==> src/rtl/tcpip_pkg.sv <==
// Shared TCP/IP stack constants, parser state encoding and
// the ones-complement add used by the header checksum.
package tcpip_pkg;

    localparam logic [15:0] ETH_TYPE_IPV4 = 16'h0800;
    localparam logic [7:0]  IP_PROT_UDP   = 8'd17;
    localparam logic [7:0]  IP_PROT_TCP   = 8'd6;
    localparam logic [3:0]  IPV4_MIN_IHL  = 4'd5;

    typedef enum logic [1:0] {
        IDLE,
        HDR,
        PAYLOAD,
        DROP
    } ip_parse_state_t;

    // A full carry can never reappear after one fold.
    function automatic logic [15:0] csum_add(
        input logic [15:0] a,
        input logic [15:0] b
    );
        logic [16:0] s;
        s = {1'b0, a} + {1'b0, b};
        return s[15:0] + {15'd0, s[16]};
    endfunction

endpackage

==> src/rtl/ip_csum16.sv <==
// Byte-fed ones-complement accumulator; even bytes land in the
// high half of each 16-bit word, odd bytes in the low half.
module ip_csum16
    import tcpip_pkg::*;
(
    input  logic        clk,
    input  logic        rst_n,
    input  logic        clr,
    input  logic        en,
    input  logic [7:0]  dat,
    output logic [15:0] sum
);

    logic        odd;
    logic        odd_base;
    logic [15:0] base;
    logic [15:0] word;

    always_comb begin
        base     = clr ? 16'h0000 : sum;
        odd_base = clr ? 1'b0 : odd;
        word     = odd_base ? {8'h00, dat} : {dat, 8'h00};
    end

    always_ff @(posedge clk or negedge rst_n) begin
        if (!rst_n) begin
            sum <= 16'h0000;
            odd <= 1'b0;
        end else if (en) begin
            sum <= csum_add(base, word);
            odd <= !odd_base;
        end else if (clr) begin
            sum <= 16'h0000;
            odd <= 1'b0;
        end
    end

endmodule

==> src/rtl/ipv4_hdr_parse.sv <==
// IPv4 header parser: validates the header of each frame and
// forwards the payload, trimmed to total_len, one cycle later.
module ipv4_hdr_parse
    import tcpip_pkg::*;
#(
    parameter bit CHK_EN       = 1'b1,
    parameter bit ACCEPT_BCAST = 1'b1
) (
    input  logic        rx_clk,
    input  logic        rst_n,
    input  logic        ip_pkt_start,
    input  logic        ip_pkt_en,
    input  logic [7:0]  ip_pkt_dat,
    input  logic        ip_pkt_end,
    input  logic [15:0] ip_prot_type,
    input  logic [31:0] local_ip_addr,
    output logic [31:0] src_ip_addr,
    output logic [31:0] des_ip_addr,
    output logic [7:0]  trans_prot_type,
    output logic        trans_pkt_start,
    output logic        trans_pkt_en,
    output logic        trans_pkt_end,
    output logic [7:0]  trans_pkt_dat,
    output logic        trans_pkt_err,
    output logic        hdr_err
);

    ip_parse_state_t state, state_nxt;

    logic [5:0]  hdr_cnt;
    logic [3:0]  ver;
    logic [3:0]  ihl;
    logic [15:0] tot_len;
    logic        mf;
    logic [12:0] frag;
    logic [7:0]  prot;
    logic [31:0] src_sr;
    logic [31:0] dst_sr;
    logic [15:0] pay_cnt;
    logic [15:0] pay_len;
    logic [15:0] csum_sum;

    logic        byte_v, st, nd, is_ip;
    logic [3:0]  ihl_eff;
    logic [5:0]  hdr_len;
    logic [15:0] hdr_bytes;
    logic [15:0] pay_len_c;
    logic [15:0] csum_fin;
    logic [31:0] dst_cmp;
    logic        hdr_last, pay_last;
    logic        csum_ok, dst_ok, accept;
    logic        hdr_err_nxt;

    ip_csum16 u_csum (
        .clk   (rx_clk),
        .rst_n (rst_n),
        .clr   (st),
        .en    (st || (state == HDR && byte_v)),
        .dat   (ip_pkt_dat),
        .sum   (csum_sum)
    );

    always_comb begin
        byte_v = ip_pkt_en;
        st     = byte_v && ip_pkt_start;
        nd     = byte_v && ip_pkt_end;
        is_ip  = (ip_prot_type == ETH_TYPE_IPV4);

        // A short IHL still consumes a minimal header before rejecting.
        ihl_eff   = (ihl < IPV4_MIN_IHL) ? IPV4_MIN_IHL : ihl;
        hdr_len   = {ihl_eff, 2'b00};
        hdr_bytes = {10'd0, ihl, 2'b00};
        pay_len_c = tot_len - hdr_bytes;

        hdr_last = (state == HDR) && byte_v && !st &&
                   (hdr_cnt == hdr_len - 6'd1);
        pay_last = (state == PAYLOAD) && byte_v && !st &&
                   (pay_cnt + 16'd1 == pay_len);

        // The last header byte always sits in the low half of a word.
        csum_fin = csum_add(csum_sum, {8'h00, ip_pkt_dat});
        csum_ok  = !CHK_EN || (csum_fin == 16'hFFFF);

        dst_cmp = (hdr_cnt == 6'd19) ? {dst_sr[23:0], ip_pkt_dat}
                                     : dst_sr;
        dst_ok  = (dst_cmp == local_ip_addr) ||
                  (ACCEPT_BCAST && dst_cmp == 32'hFFFF_FFFF);

        accept = (ver == 4'd4) && (ihl >= IPV4_MIN_IHL) &&
                 (tot_len >= hdr_bytes) && !mf &&
                 (frag == 13'd0) && csum_ok && dst_ok;

        hdr_err_nxt = (hdr_last && !accept) ||
                      ((state == HDR) && nd && !st && !hdr_last) ||
                      (st && nd && is_ip);
    end

    always_comb begin
        state_nxt = state;
        if (st) begin
            state_nxt = nd ? IDLE : (is_ip ? HDR : DROP);
        end else begin
            unique case (state)
                IDLE: state_nxt = IDLE;
                HDR: begin
                    if (hdr_last)
                        state_nxt = nd ? IDLE :
                            ((accept && pay_len_c != 16'd0) ? PAYLOAD : DROP);
                    else if (nd)
                        state_nxt = IDLE;
                end
                PAYLOAD: begin
                    if (pay_last)
                        state_nxt = nd ? IDLE : DROP;
                    else if (nd)
                        state_nxt = IDLE;
                end
                DROP: if (nd) state_nxt = IDLE;
                default: state_nxt = IDLE;
            endcase
        end
    end

    always_ff @(posedge rx_clk or negedge rst_n) begin
        if (!rst_n) state <= IDLE;
        else        state <= state_nxt;
    end

    always_ff @(posedge rx_clk or negedge rst_n) begin
        if (!rst_n) begin
            hdr_cnt         <= 6'd0;
            ver             <= 4'd0;
            ihl             <= 4'd0;
            tot_len         <= 16'd0;
            mf              <= 1'b0;
            frag            <= 13'd0;
            prot            <= 8'd0;
            src_sr          <= 32'd0;
            dst_sr          <= 32'd0;
            pay_cnt         <= 16'd0;
            pay_len         <= 16'd0;
            src_ip_addr     <= 32'd0;
            des_ip_addr     <= 32'd0;
            trans_prot_type <= 8'd0;
            trans_pkt_start <= 1'b0;
            trans_pkt_en    <= 1'b0;
            trans_pkt_end   <= 1'b0;
            trans_pkt_dat   <= 8'h00;
            trans_pkt_err   <= 1'b0;
            hdr_err         <= 1'b0;
        end else begin
            trans_pkt_start <= 1'b0;
            trans_pkt_en    <= 1'b0;
            trans_pkt_end   <= 1'b0;
            trans_pkt_err   <= 1'b0;
            hdr_err         <= hdr_err_nxt;

            if (st) begin
                hdr_cnt <= 6'd1;
                ver     <= ip_pkt_dat[7:4];
                ihl     <= ip_pkt_dat[3:0];
                pay_cnt <= 16'd0;
                if (state == PAYLOAD) begin
                    trans_pkt_end <= 1'b1;
                    trans_pkt_err <= 1'b1;
                end
            end else if (state == HDR && byte_v) begin
                hdr_cnt <= hdr_cnt + 6'd1;
                case (hdr_cnt)
                    6'd2: tot_len[15:8] <= ip_pkt_dat;
                    6'd3: tot_len[7:0]  <= ip_pkt_dat;
                    6'd6: begin
                        mf         <= ip_pkt_dat[5];
                        frag[12:8] <= ip_pkt_dat[4:0];
                    end
                    6'd7: frag[7:0] <= ip_pkt_dat;
                    6'd9: prot      <= ip_pkt_dat;
                    default: ;
                endcase
                if (hdr_cnt >= 6'd12 && hdr_cnt <= 6'd15)
                    src_sr <= {src_sr[23:0], ip_pkt_dat};
                if (hdr_cnt >= 6'd16 && hdr_cnt <= 6'd19)
                    dst_sr <= {dst_sr[23:0], ip_pkt_dat};
                if (hdr_last && accept) begin
                    src_ip_addr     <= src_sr;
                    des_ip_addr     <= dst_cmp;
                    trans_prot_type <= prot;
                    pay_len         <= pay_len_c;
                end
            end else if (state == PAYLOAD && byte_v) begin
                pay_cnt         <= pay_cnt + 16'd1;
                trans_pkt_en    <= 1'b1;
                trans_pkt_dat   <= ip_pkt_dat;
                trans_pkt_start <= (pay_cnt == 16'd0);
                trans_pkt_end   <= pay_last || nd;
                trans_pkt_err   <= nd && !pay_last;
            end
        end
    end

endmodule

==> config.mk <==
export PLATFORM = asap7
export DESIGN_NAME = ipv4_hdr_parse
export DESIGN_NICKNAME = d
export VERILOG_FILES = /design/src/rtl/tcpip_pkg.sv /design/src/rtl/ip_csum16.sv /design/src/rtl/ipv4_hdr_parse.sv
export SDC_FILE = /design/constraint.sdc
export NUM_CORES = 1
export LEC_CHECK = 0
export BUFFER_PORTS_ARGS = -buffer_cell BUFx2_ASAP7_75t_R
export CORE_ASPECT_RATIO = 0.6
export CORE_MARGIN = 1.5
export CORE_UTILIZATION = 40
export CORNER = WC
export CTS_CLUSTER_SIZE = 28
export DETAILED_ROUTE_END_ITERATION = 12
export PLACE_DENSITY = 0.55
export SKIP_LAST_GASP = 1
export SLEW_MARGIN = 40
export SYNTH_ARGS = -nofsm -noshare
export SYNTH_HDL_FRONTEND = slang
export SYNTH_SLANG_ARGS = --single-unit
==> constraint.sdc <==
# times in ps, capacitances in fF
create_clock -name rx_clk -period 1920 [get_ports rx_clk]
set_input_delay 384 -clock rx_clk [delete_from_list [all_inputs] [get_ports rx_clk]]
set_output_delay 384 -clock rx_clk [all_outputs]
set_load 3 [all_outputs]
* Word-level counts from Yosys, hierarchy flattened
Cells that the tools add are included.
Word-level totals: bits in registers 252, logic and storage cells 146, output and inout port bits 85
Operators by class: bitwise gates (word level) 2, equal/unequal tests 17, muxes and demuxes 35, reduce and logical (&&, ||, !) cells 52, add/sub/neg operators 8, magnitude comparators 7
Operators with widths (number):
- $mux 16 | 6
- $add 16x1->16 | 2
- $eq 32x32->1 | 1
- $eq 32x32->1 const B | 1
- $mux 32 | 1
- $reduce_and 3->1 | 9
- $logic_and 1x1->1 | 25
- $add 16x16->17 | 1
- $add 16x8->17 | 1
- $add 16x1->16 const B | 1
- $eq 16x12->1 const B | 1
- $eq 16x16->1 | 1
- $eq 16x16->1 const B | 1
- $ge 16x6->1 | 1
- $logic_not 16->1 | 1
- $mux 1 | 16
- $mux 2 | 8
- $reduce_bool 16->1 | 1
- $sub 16x6->16 | 1
- $logic_not 13->1 | 1
- $eq 6x2->1 const B | 2
- $eq 6x3->1 const B | 2
- $mux 6 | 2
- $pmux 2 s4 | 1
- other kinds (22) | 34

* Depth between registers and ports, before layout
Gate-level depths: netlist of the first run.
depth after elaboration 13, depth in mapped cells 20, depth with buffers taken out 17

* Modules after synthesis
From an unflattened synthesis of the first run, not the netlist that was laid out.
Unflattened totals: cells, all modules 1908, area, all modules 260.997 sq um
By module, submodules not included:
- ipv4_hdr_parse | seq. area each 89.084 sq um, instances 1, cells an instance 1535, area each 216.644 sq um
- ip_csum16 | seq. area each 6.444 sq um, instances 1, cells an instance 373, area each 44.352 sq um

* Worst setup path after synthesis of the first run
No wires, ideal clock.
kind input-to-reg, from input port ip_pkt_dat[0], to register des_ip_addr[11], cell stages on the path 17, library setup time 34.2 ps, data required time 1885.8 ps, arrival time 1071.2 ps, setup slack 814.7 ps, cell sequence BUFx2 > BUFx2 > AND2x2 > FAx1 > INVx1 > FAx1 > OR5x1 > INVx1 > AND5x1 > AND5x1 > NAND3x1 > AO21x1 > BUFx3 > BUFx12f > BUFx12f > NAND2x1 > OA21x2
Between the ends: word-level cells in the longest chain between the ends 7
RTL lines:
- start, declared | line ipv4_hdr_parse.sv:13 | input logic [7:0] ip_pkt_dat,
- $add 16x8->17 | line tcpip_pkg.sv:23 | s = {1'b0, a} + {1'b0, b};
- $add 16x1->16 | line tcpip_pkg.sv:24 | return s[15:0] + {15'd0, s[16]};
- $eq 16x16->1 | line ipv4_hdr_parse.sv:82 | csum_ok = !CHK_EN || (csum_fin == 16'hFFFF);
- $logic_and 1x1->1 | line ipv4_hdr_parse.sv:91 | (frag == 13'd0) && csum_ok && dst_ok;
- $logic_and 1x1->1 (*) | line ipv4_hdr_parse.sv:91
- $logic_and 1x1->1 (*) | line ipv4_hdr_parse.sv:184 | if (hdr_last && accept) begin
- $reduce_and 3->1 (no line) (*)
- end signal, assigned | line ipv4_hdr_parse.sv:186 | des_ip_addr <= dst_cmp;
- end, declared | line ipv4_hdr_parse.sv:18 | output logic [31:0] des_ip_addr,
Every way passes the cells marked *; elsewhere a longest branch is shown, timed or not. A chain may end at the register's enable or synchronous reset.

* Final worst setup path of the first run
from register hdr_cnt[4], to register des_ip_addr[29]
Between the ends: word-level cells in the longest chain between the ends 7
RTL lines:
- start, declared | line ipv4_hdr_parse.sv:30 | logic [5:0] hdr_cnt;
- start signal, assigned | line ipv4_hdr_parse.sv:168 | hdr_cnt <= hdr_cnt + 6'd1;
- $eq 6x5->1 | line ipv4_hdr_parse.sv:84 | dst_cmp = (hdr_cnt == 6'd19) ? {dst_sr[23:0], ip_pkt_dat}
- $mux 32 | line ipv4_hdr_parse.sv:84
- $eq 32x32->1, on equally long branches | line ipv4_hdr_parse.sv:86, ipv4_hdr_parse.sv:87
- $logic_or 1x1->1 | line ipv4_hdr_parse.sv:86 | dst_ok = (dst_cmp == local_ip_addr) ||
- $logic_and 1x1->1 | line ipv4_hdr_parse.sv:91
- $logic_and 1x1->1 | line ipv4_hdr_parse.sv:184
- $reduce_and 3->1 (no line)
Several ways; a longest one is shown, not always the timed one.

==> reports/results.tsv, run 1 <==
metric	value	unit
run_status	complete, no violations	
avgRoutedWirePerCell	2.46	µm
cts.repair.resized	0	
first_global_vias	13600	
place_congestion	0.564	
synth_comb_area_leader	simple AND/OR/NAND/NOR gates	
grt_overflow_total	0	
die_area	721	µm²
portBuffers	145	
die_w	33.7	µm
period_minus_slack	1215	ps
p_switching	0.143	mW
synth_area	226	µm²
grt_start_max_net_pins	91	
clkTransAtPathRegs	23	ps
critical_path.top_delay_family	buffers and inverters	
fin_nets	2040	
drtAntennaViolNets	0	
path_cells	NOR3x1 -> BUFx2 -> NAND2x1 -> BUFx3 -> BUFx3 -> BUFx3 -> AOI21x1 -> XOR2x2 -> OR4x1 -> OR5x1 -> OR4x1 -> AO21x2 -> BUFx6f -> BUFx6f -> BUFx2 -> BUFx6f -> BUFx6f -> NAND2x1 -> OA21x2	
row_count	67	
synth_cell_types	44	
p_seq_share	36.9	%
ys.flop_type	DFFASRHQNx1	
sw_frac_of_total	35.3	%
finClkSkew	12.0	ps
setup_tns	0	ps
cts_tree	done	
antennaDiodeCount	0	
cts_sinks	252	
critPathSlowestCell	DFFASRHQNx1	
worstMarginPinSlew	181	ps
hold_viol	0	
pin_count	146	
total_power	0.407	mW
synthAdderAreaFrac	1.21	%
p_int	0.260	mW
cts_made_buffers	16	
worstPathRequired	2007	ps
grtUsageTotal	8.58	%
cp-start-kind	flop	
comb_power_share	39.6	%
max-vdd-ir-drop	0.546	mV
critPathMostFrequentCell	BUFx6f	
synth_compound_area_share	20.0	%
synth_xor_area_share	7.52	%
drt_pass1_iterations	4	
async_reset_ff_share	100	%
clkLatencyLatePin	124	ps
clk_path_buf_depth	3	
root_buffer	BUFx8	
core	554	µm²
grt_pass1_wl	7.98	mm
fmax	823	MHz
synth_top_area_share	42.3	%
hpwl	3.85	mm
drt_iter0_markers	357	
pwr-share-clk	23.4	%
start_util	40.8	%
end_kind	flop	
cts_setup_buffers	0	
vias	15900	
syn_avg_cell_area	0.140	µm²
cp_data_arrival_time	1302	ps
relSlewSlack	43.5	%
finalMaxSlewViolations	0	
fillers	2931	
route.detailed.drc	0	
hold_class	flop to flop	
synth-seq-area-share	42.3	%
rsz0062_at_grt	no	
synthTopCellsByArea	DFFASRHQNx1 42%, OA21x2 8.4%, NAND2x1 6.7%	
viasPerCell	7.41	
setup_viol	0	
drt-total-wl	5.29	mm
path_max_fanout	29	
period_share	63.3	%
max_cap_viol_count	0	
critPathKind	flop to flop	
fp.dieH	21.4	µm
syn_to_final_growth	13.9	%
synth-seq-cells	252	
h-tree-depth	1	
yosysTopAreaCell	DFFASRHQNx1	
max_stage_delay	161	ps
fin_hold_ws	84.3	ps
drive_gt1_share	33.5	%
cts_hold_buf	0	
p_per_area	1580	nW/µm²
p_leak	2880	nW
synth-simple-area-share	21.1	%
syn_inst	1611	
cp_num_buf_inv	9	
ys_warn_count	1	
## cells in the final DEF, fill, tap and decap left out, types with 4 or more instances in the layout
| cell type | n |
|---|---|
| DFFASRHQNx1 | 252 |
| TIEHIx1 | 252 |
| INVx1 | 201 |
| OA21x2 | 187 |
| NAND2x1 | 174 |
| BUFx2 | 152 |
| AO21x1 | 95 |
| AND2x2 | 94 |
| XNOR2x2 | 60 |
| AND3x1 | 58 |
| AOI21x1 | 57 |
| XOR2x2 | 46 |
| OR3x1 | 37 |
| NOR2x1 | 37 |
| OR4x1 | 31 |
| AND4x1 | 27 |
| BUFx3 | 23 |
| OAI21x1 | 21 |
| OR5x1 | 19 |
| BUFx16f | 19 |
| MAJx2 | 13 |
| OA211x2 | 12 |
| AO221x1 | 10 |
| BUFx6f | 10 |
| AND5x1 | 9 |
| OR2x2 | 8 |
| NOR3x1 | 7 |
| AO32x1 | 7 |
| AOI211x1 | 5 |
| AO31x2 | 5 |
| FAx1 | 5 |
| BUFx8 | 5 |
| AO22x1 | 4 |
| OA31x2 | 4 |
| BUFx10 | 4 |
## synthesized netlist by cell type (9+ instances only)
cell type / n
DFFASRHQNx1: 252
INVx1: 202
OA21x2: 187
NAND2x1: 174
AO21x1: 96
AND2x2: 94
BUFx2: 76
XNOR2x2: 60
AND3x1: 58
AOI21x1: 57
XOR2x2: 46
NOR2x1: 37
OR3x1: 37
OR4x1: 31
AND4x1: 27
OAI21x1: 21
BUFx3: 19
OR5x1: 19
MAJx2: 13
OA211x2: 12
AO221x1: 10
AND5x1: 9
## routing by layer
| layer | vias up | wire length, µm | global-route usage [%] |
|---|---|---|---|
| M1 | 5815 | - | - |
| M2 | 9145 | 2490 | 24.5 |
| M3 | 870 | 2200 | 14.4 |
| M4 | 108 | 486 | 2.21 |
| M5 | 2 | 118 | 1.12 |
| M6 | 0 | 2 | 0 |
| M7 | - | 0 | 0 |
## flip-flops by register name (all words and copies together) (netlist names), 2 cells and up
register / flops
des_ip_addr: 32
dst_sr: 32
frag: 13
hdr_cnt: 6
ihl: 4
pay_cnt: 16
pay_len: 16
prot: 8
src_ip_addr: 32
src_sr: 32
state: 2
tot_len: 16
trans_pkt_dat: 8
trans_prot_type: 8
u_csum.sum: 16
ver: 4
## cell type report
type,count,area [µm²],share of cell area [%]
multi-input combinational,1052,112,43.7
sequential,252,95.5,37.1
timing repair buffer,198,18.2,7.09
tie,252,11.0,4.28
inverter,202,8.85,3.44
clock buffer,21,5.70,2.21
tap,168,4.90,1.90
clock inverter,5,0.729,0.283
## logic make-up (layout without fill, tap and decap cells)
| logic type | after synthesis | in the layout |
|---|---|---|
| AND/OR/NAND/NOR | 512 | 512 |
| flip-flops | 252 | 252 |
| adder cells (fa/ha/maj) | 18 | 18 |
| buffers and inverters | 306 | 426 |
| other | 1 | 252 |
| XOR/XNOR | 106 | 106 |
| AO/OA/AOI/OAI | 416 | 416 |
## through the flow
step	area (µm²)	setup slack (ps)	instances	util, %
after global placement	245	629	2087	44.2
after floorplan	237	815	1862	-
after detailed placement	248	659	2110	44.7
after global routing	257	676	2150	46.5
final	257	705	2150	46.5
after CTS	254	717	2136	45.9
## worst paths after layout
check                      slack [ps]  startpoint  depth (start not counted)               to
max                               705  hdr_cnt[4]                         19  des_ip_addr[29]
min in group asynchronous         289       rst_n                          2  des_ip_addr[22]
min reg2reg                        84  dst_sr[29]                          1       dst_sr[29]
max in group asynchronous        1393       rst_n                          5      tot_len[11]
min                                84  dst_sr[29]                          1       dst_sr[29]
max reg2reg                       705  hdr_cnt[4]                         19  des_ip_addr[29]
## power by group through the flow
stage | combinational [mW] | clock [mW] | sequential (mW)
final | 0.161 | 0.0953 | 0.150
after detailed placement | 0.159 | 0 | 0.152
after global routing | 0.168 | 0.100 | 0.152
after global placement | 0.157 | 0 | 0.152
after floorplan | 0.140 | 0 | 0.146
after CTS | 0.159 | 0.0968 | 0.150
## worst reg2reg max path: cells and delay by family, from the launching register on
kind / cells / stage delay (ps)
compound gates: 3 / 143
simple gates: 6 / 356
buf+inv: 9 / 471
xor+xnor: 1 / 50
flops: 1 / 161
Note: power is estimated with default switching activity, not from simulation.
==> inputs of run 2 (changes only) <==
PLACE_DENSITY = 0.57   (was 0.55)
clock period = 1110 ps   (was 1920 ps; I/O delays follow)
==> run 2 against run 1 <==
First-iteration DRC count up 15%. Via count up 1.4%. Cell area up 0.38%. Die area unchanged. Sequential share of layout area down 0.14 points. Combinational power up 74%. Critical path depth down 1. Sequential power up 73%. Utilization up 0.18 points. Worst setup slack worse by 570 ps.
==> reports/results.tsv, run 2 (synthesis gave the netlist of run 1 again) <==
metric	value	unit	change
run_status	complete, no violations		unchanged
final_cell_count_no_fill	2161		was 2150
cp-start-kind	flop		unchanged
cts.repair.resized	0		unchanged
antennaDiodeCount	0		unchanged
row_count	67		unchanged
mostFrequentLayoutCells	252 x DFFASRHQNx1, 252 x TIEHIx1, 201 x INVx1		unchanged
cts_sinks	252		unchanged
critPathMostFrequentCell	INVx1		was BUFx6f
final_area	258	µm²	was 257 µm²
cts_made_buffers	16		unchanged
clkTransAtPathRegs	26	ps	was 23 ps
p_per_area	2750	nW/µm²	was 1580 nW/µm²
grt_start_max_net_pins	87		was 91
grt_overflow_total	0		unchanged
relSlewSlack	50.0	%	was 43.5%
worstPathRequired	1205	ps	was 2007 ps
route.detailed.drc	0		unchanged
avgRoutedWirePerCell	2.51	µm	was 2.46 µm
fin_util	46.7	%	was 46.5%
rsz0062_at_grt	no		unchanged
cp_data_arrival_time	1069	ps	was 1302 ps
hold_class	flop to flop		unchanged
pin_count	146		unchanged
p_leak	2890	nW	was 2880 nW
setup_viol	0		unchanged
period_share	87.8	%	was 63.3%
root_buffer	BUFx8		unchanged
drtAntennaViolNets	0		unchanged
wirelength_m2	2.46	mm	was 2.49 mm
hpwl	3.99	mm	was 3.85 mm
clkLatencyLatePin	125	ps	was 124 ps
worstReg2RegStart	ihl[0]		was hdr_cnt[4]
end_kind	flop		unchanged
cp_num_buf_inv	6		was 9
placed_cells	2123		was 2110
clk_path_buf_depth	3		unchanged
period_minus_slack	975	ps	was 1215 ps
drt_iter0_markers	412		was 357
cts_setup_buffers	0		unchanged
fmax	1030	MHz	was 823 MHz
hp-start	dst_sr[26]		was dst_sr[29]
cts_hold_buf	0		unchanged
finalMaxSlewViolations	0		unchanged
h-tree-depth	1		unchanged
hold_viol	0		unchanged
fillers	2856		was 2931
dr_wl_m3	2.25	mm	was 2.20 mm
cts_tree	done		unchanged
drt_pass1_iterations	4		unchanged
fp.dieH	21.4	µm	unchanged
grtUsageTotal	8.79	%	was 8.58%
max-vdd-ir-drop	1.28	mV	was 0.546 mV
critical_path.top_delay_family	simple AND/OR/NAND/NOR gates		was buffers and inverters
path_cells	INVx1 -> AND2x2 -> FAx1 -> INVx1 -> FAx1 -> INVx1 -> FAx1 -> INVx1 -> AND3x1 -> AND5x1 -> INVx1 -> OR4x1 -> AND5x1 -> NAND3x1 -> AO21x2 -> BUFx2 -> OA21x2 -> OA31x2		was NOR3x1 -> BUFx2 -> NAND2x1 -> BUFx3 -> BUFx3 -> BUFx3 -> AOI21x1 -> XOR2x2 -> OR4x1 -> OR5x1 -> OR4x1 -> AO21x2 -> BUFx6f -> BUFx6f -> BUFx2 -> BUFx6f -> BUFx6f -> NAND2x1 -> OA21x2
portBuffers	145		unchanged
vias	16200		was 15.9k
drt-total-wl	5.42	mm	was 5.29 mm
critPathKind	flop to flop		unchanged
worstMarginPinSlew	160	ps	was 181 ps
max_cap_viol_count	0		unchanged
start_util	40.8	%	unchanged
finClkSkew	13.0	ps	was 12.0 ps
fin_nets	2049		was 2040
total_power	0.710	mW	was 0.407 mW
viasPerCell	7.48		was 7.41
place_area	249	µm²	was 248 µm²
place_congestion	0.569		was 0.564
drive_gt1_share	33.9	%	was 33.5%
first_global_vias	14000		was 13.6k
path_max_fanout	18		was 29
syn_to_final_growth	14.4	%	was 13.9%
grt_pass1_wl	8.19	mm	was 7.98 mm
die_area	721	µm²	unchanged
setup_tns	0	ps	unchanged
max_stage_delay	125	ps	was 161 ps
m4WireLength	595	µm	was 486 µm
critPathSlowestCell	DFFASRHQNx1		unchanged
core	554	µm²	unchanged
die_w	33.7	µm	unchanged
crit_path_start	ihl[0]		was hdr_cnt[4]
run 2: cell types whose count changed in the layout (fill, tap and decap cells not counted):
cell / delta
BUFx4f: -1
BUFx24: -1
BUFx3: +1
BUFx2: +11
BUFx8: +3
INVx4: -2
BUFx10: -2
BUFx12f: +1
BUFx5: +3
CKINVDCx5p33: +2
INVx6: -1
BUFx6f: -3
run 2: stage by stage:
step | hold slack, ps | worst slack, ps
2_1_floorplan | 78.7 | 167
3_3_place_gp | 83.4 | 138
3_5_place_dp | 85.6 | 130
4_1_cts | 85.4 | 133
5_1_grt | 80.8 | 85.0
6_report | 84.3 | 135
run 2: worst paths after layout:
path | end | slack [ps] | depth (start not counted)
worst min-delay path | dst_sr[26] | 84 | 1
worst min register to register | dst_sr[26] | 84 | 1
min in group asynchronous | src_sr[27] | 89 | 1
worst max register to register | state[0] | 135 | 18
max in group asynchronous | trans_pkt_dat[6] | 716 | 6
worst max-delay path | state[0] | 135 | 18
run 2: final cells by class:
class | count | area, µm² | area share [%]
Clock buffer | 24 | 6.07 | 2.35
Clock inverter | 4 | 1.08 | 0.418
Inverter | 202 | 8.85 | 3.42
Multi-Input combinational cell | 1052 | 112 | 43.5
Sequential cell | 252 | 95.5 | 37.0
Tap cell | 168 | 4.90 | 1.90
Tie cell | 252 | 11.0 | 4.27
Timing Repair Buffer | 207 | 18.5 | 7.16
run 2: where the power goes:
part           switching [mW]  internal, mW  total, mW
registers              0.0428         0.217      0.260
clock network          0.0783        0.0905      0.169
logic                   0.131         0.148      0.280
run 2: worst register-to-register path, stage delays in order, from the launching register on:
cell and delay (ps):
DFFASRHQNx1 125, INVx1 33, AND2x2 39, FAx1 25
INVx1 29, FAx1 29, INVx1 29, FAx1 39
INVx1 29, AND3x1 55, AND5x1 80, INVx1 21
OR4x1 62, AND5x1 42, NAND3x1 25, AO21x2 84
BUFx2 101, OA21x2 63, OA31x2 37
run 2: layer usage:
metal	vias up	global-route usage [%]
M1	5835	-
M2	9178	24.8
M3	1042	14.9
M4	108	2.48
M5	2	1.10
M6	0	0
M7	-	0
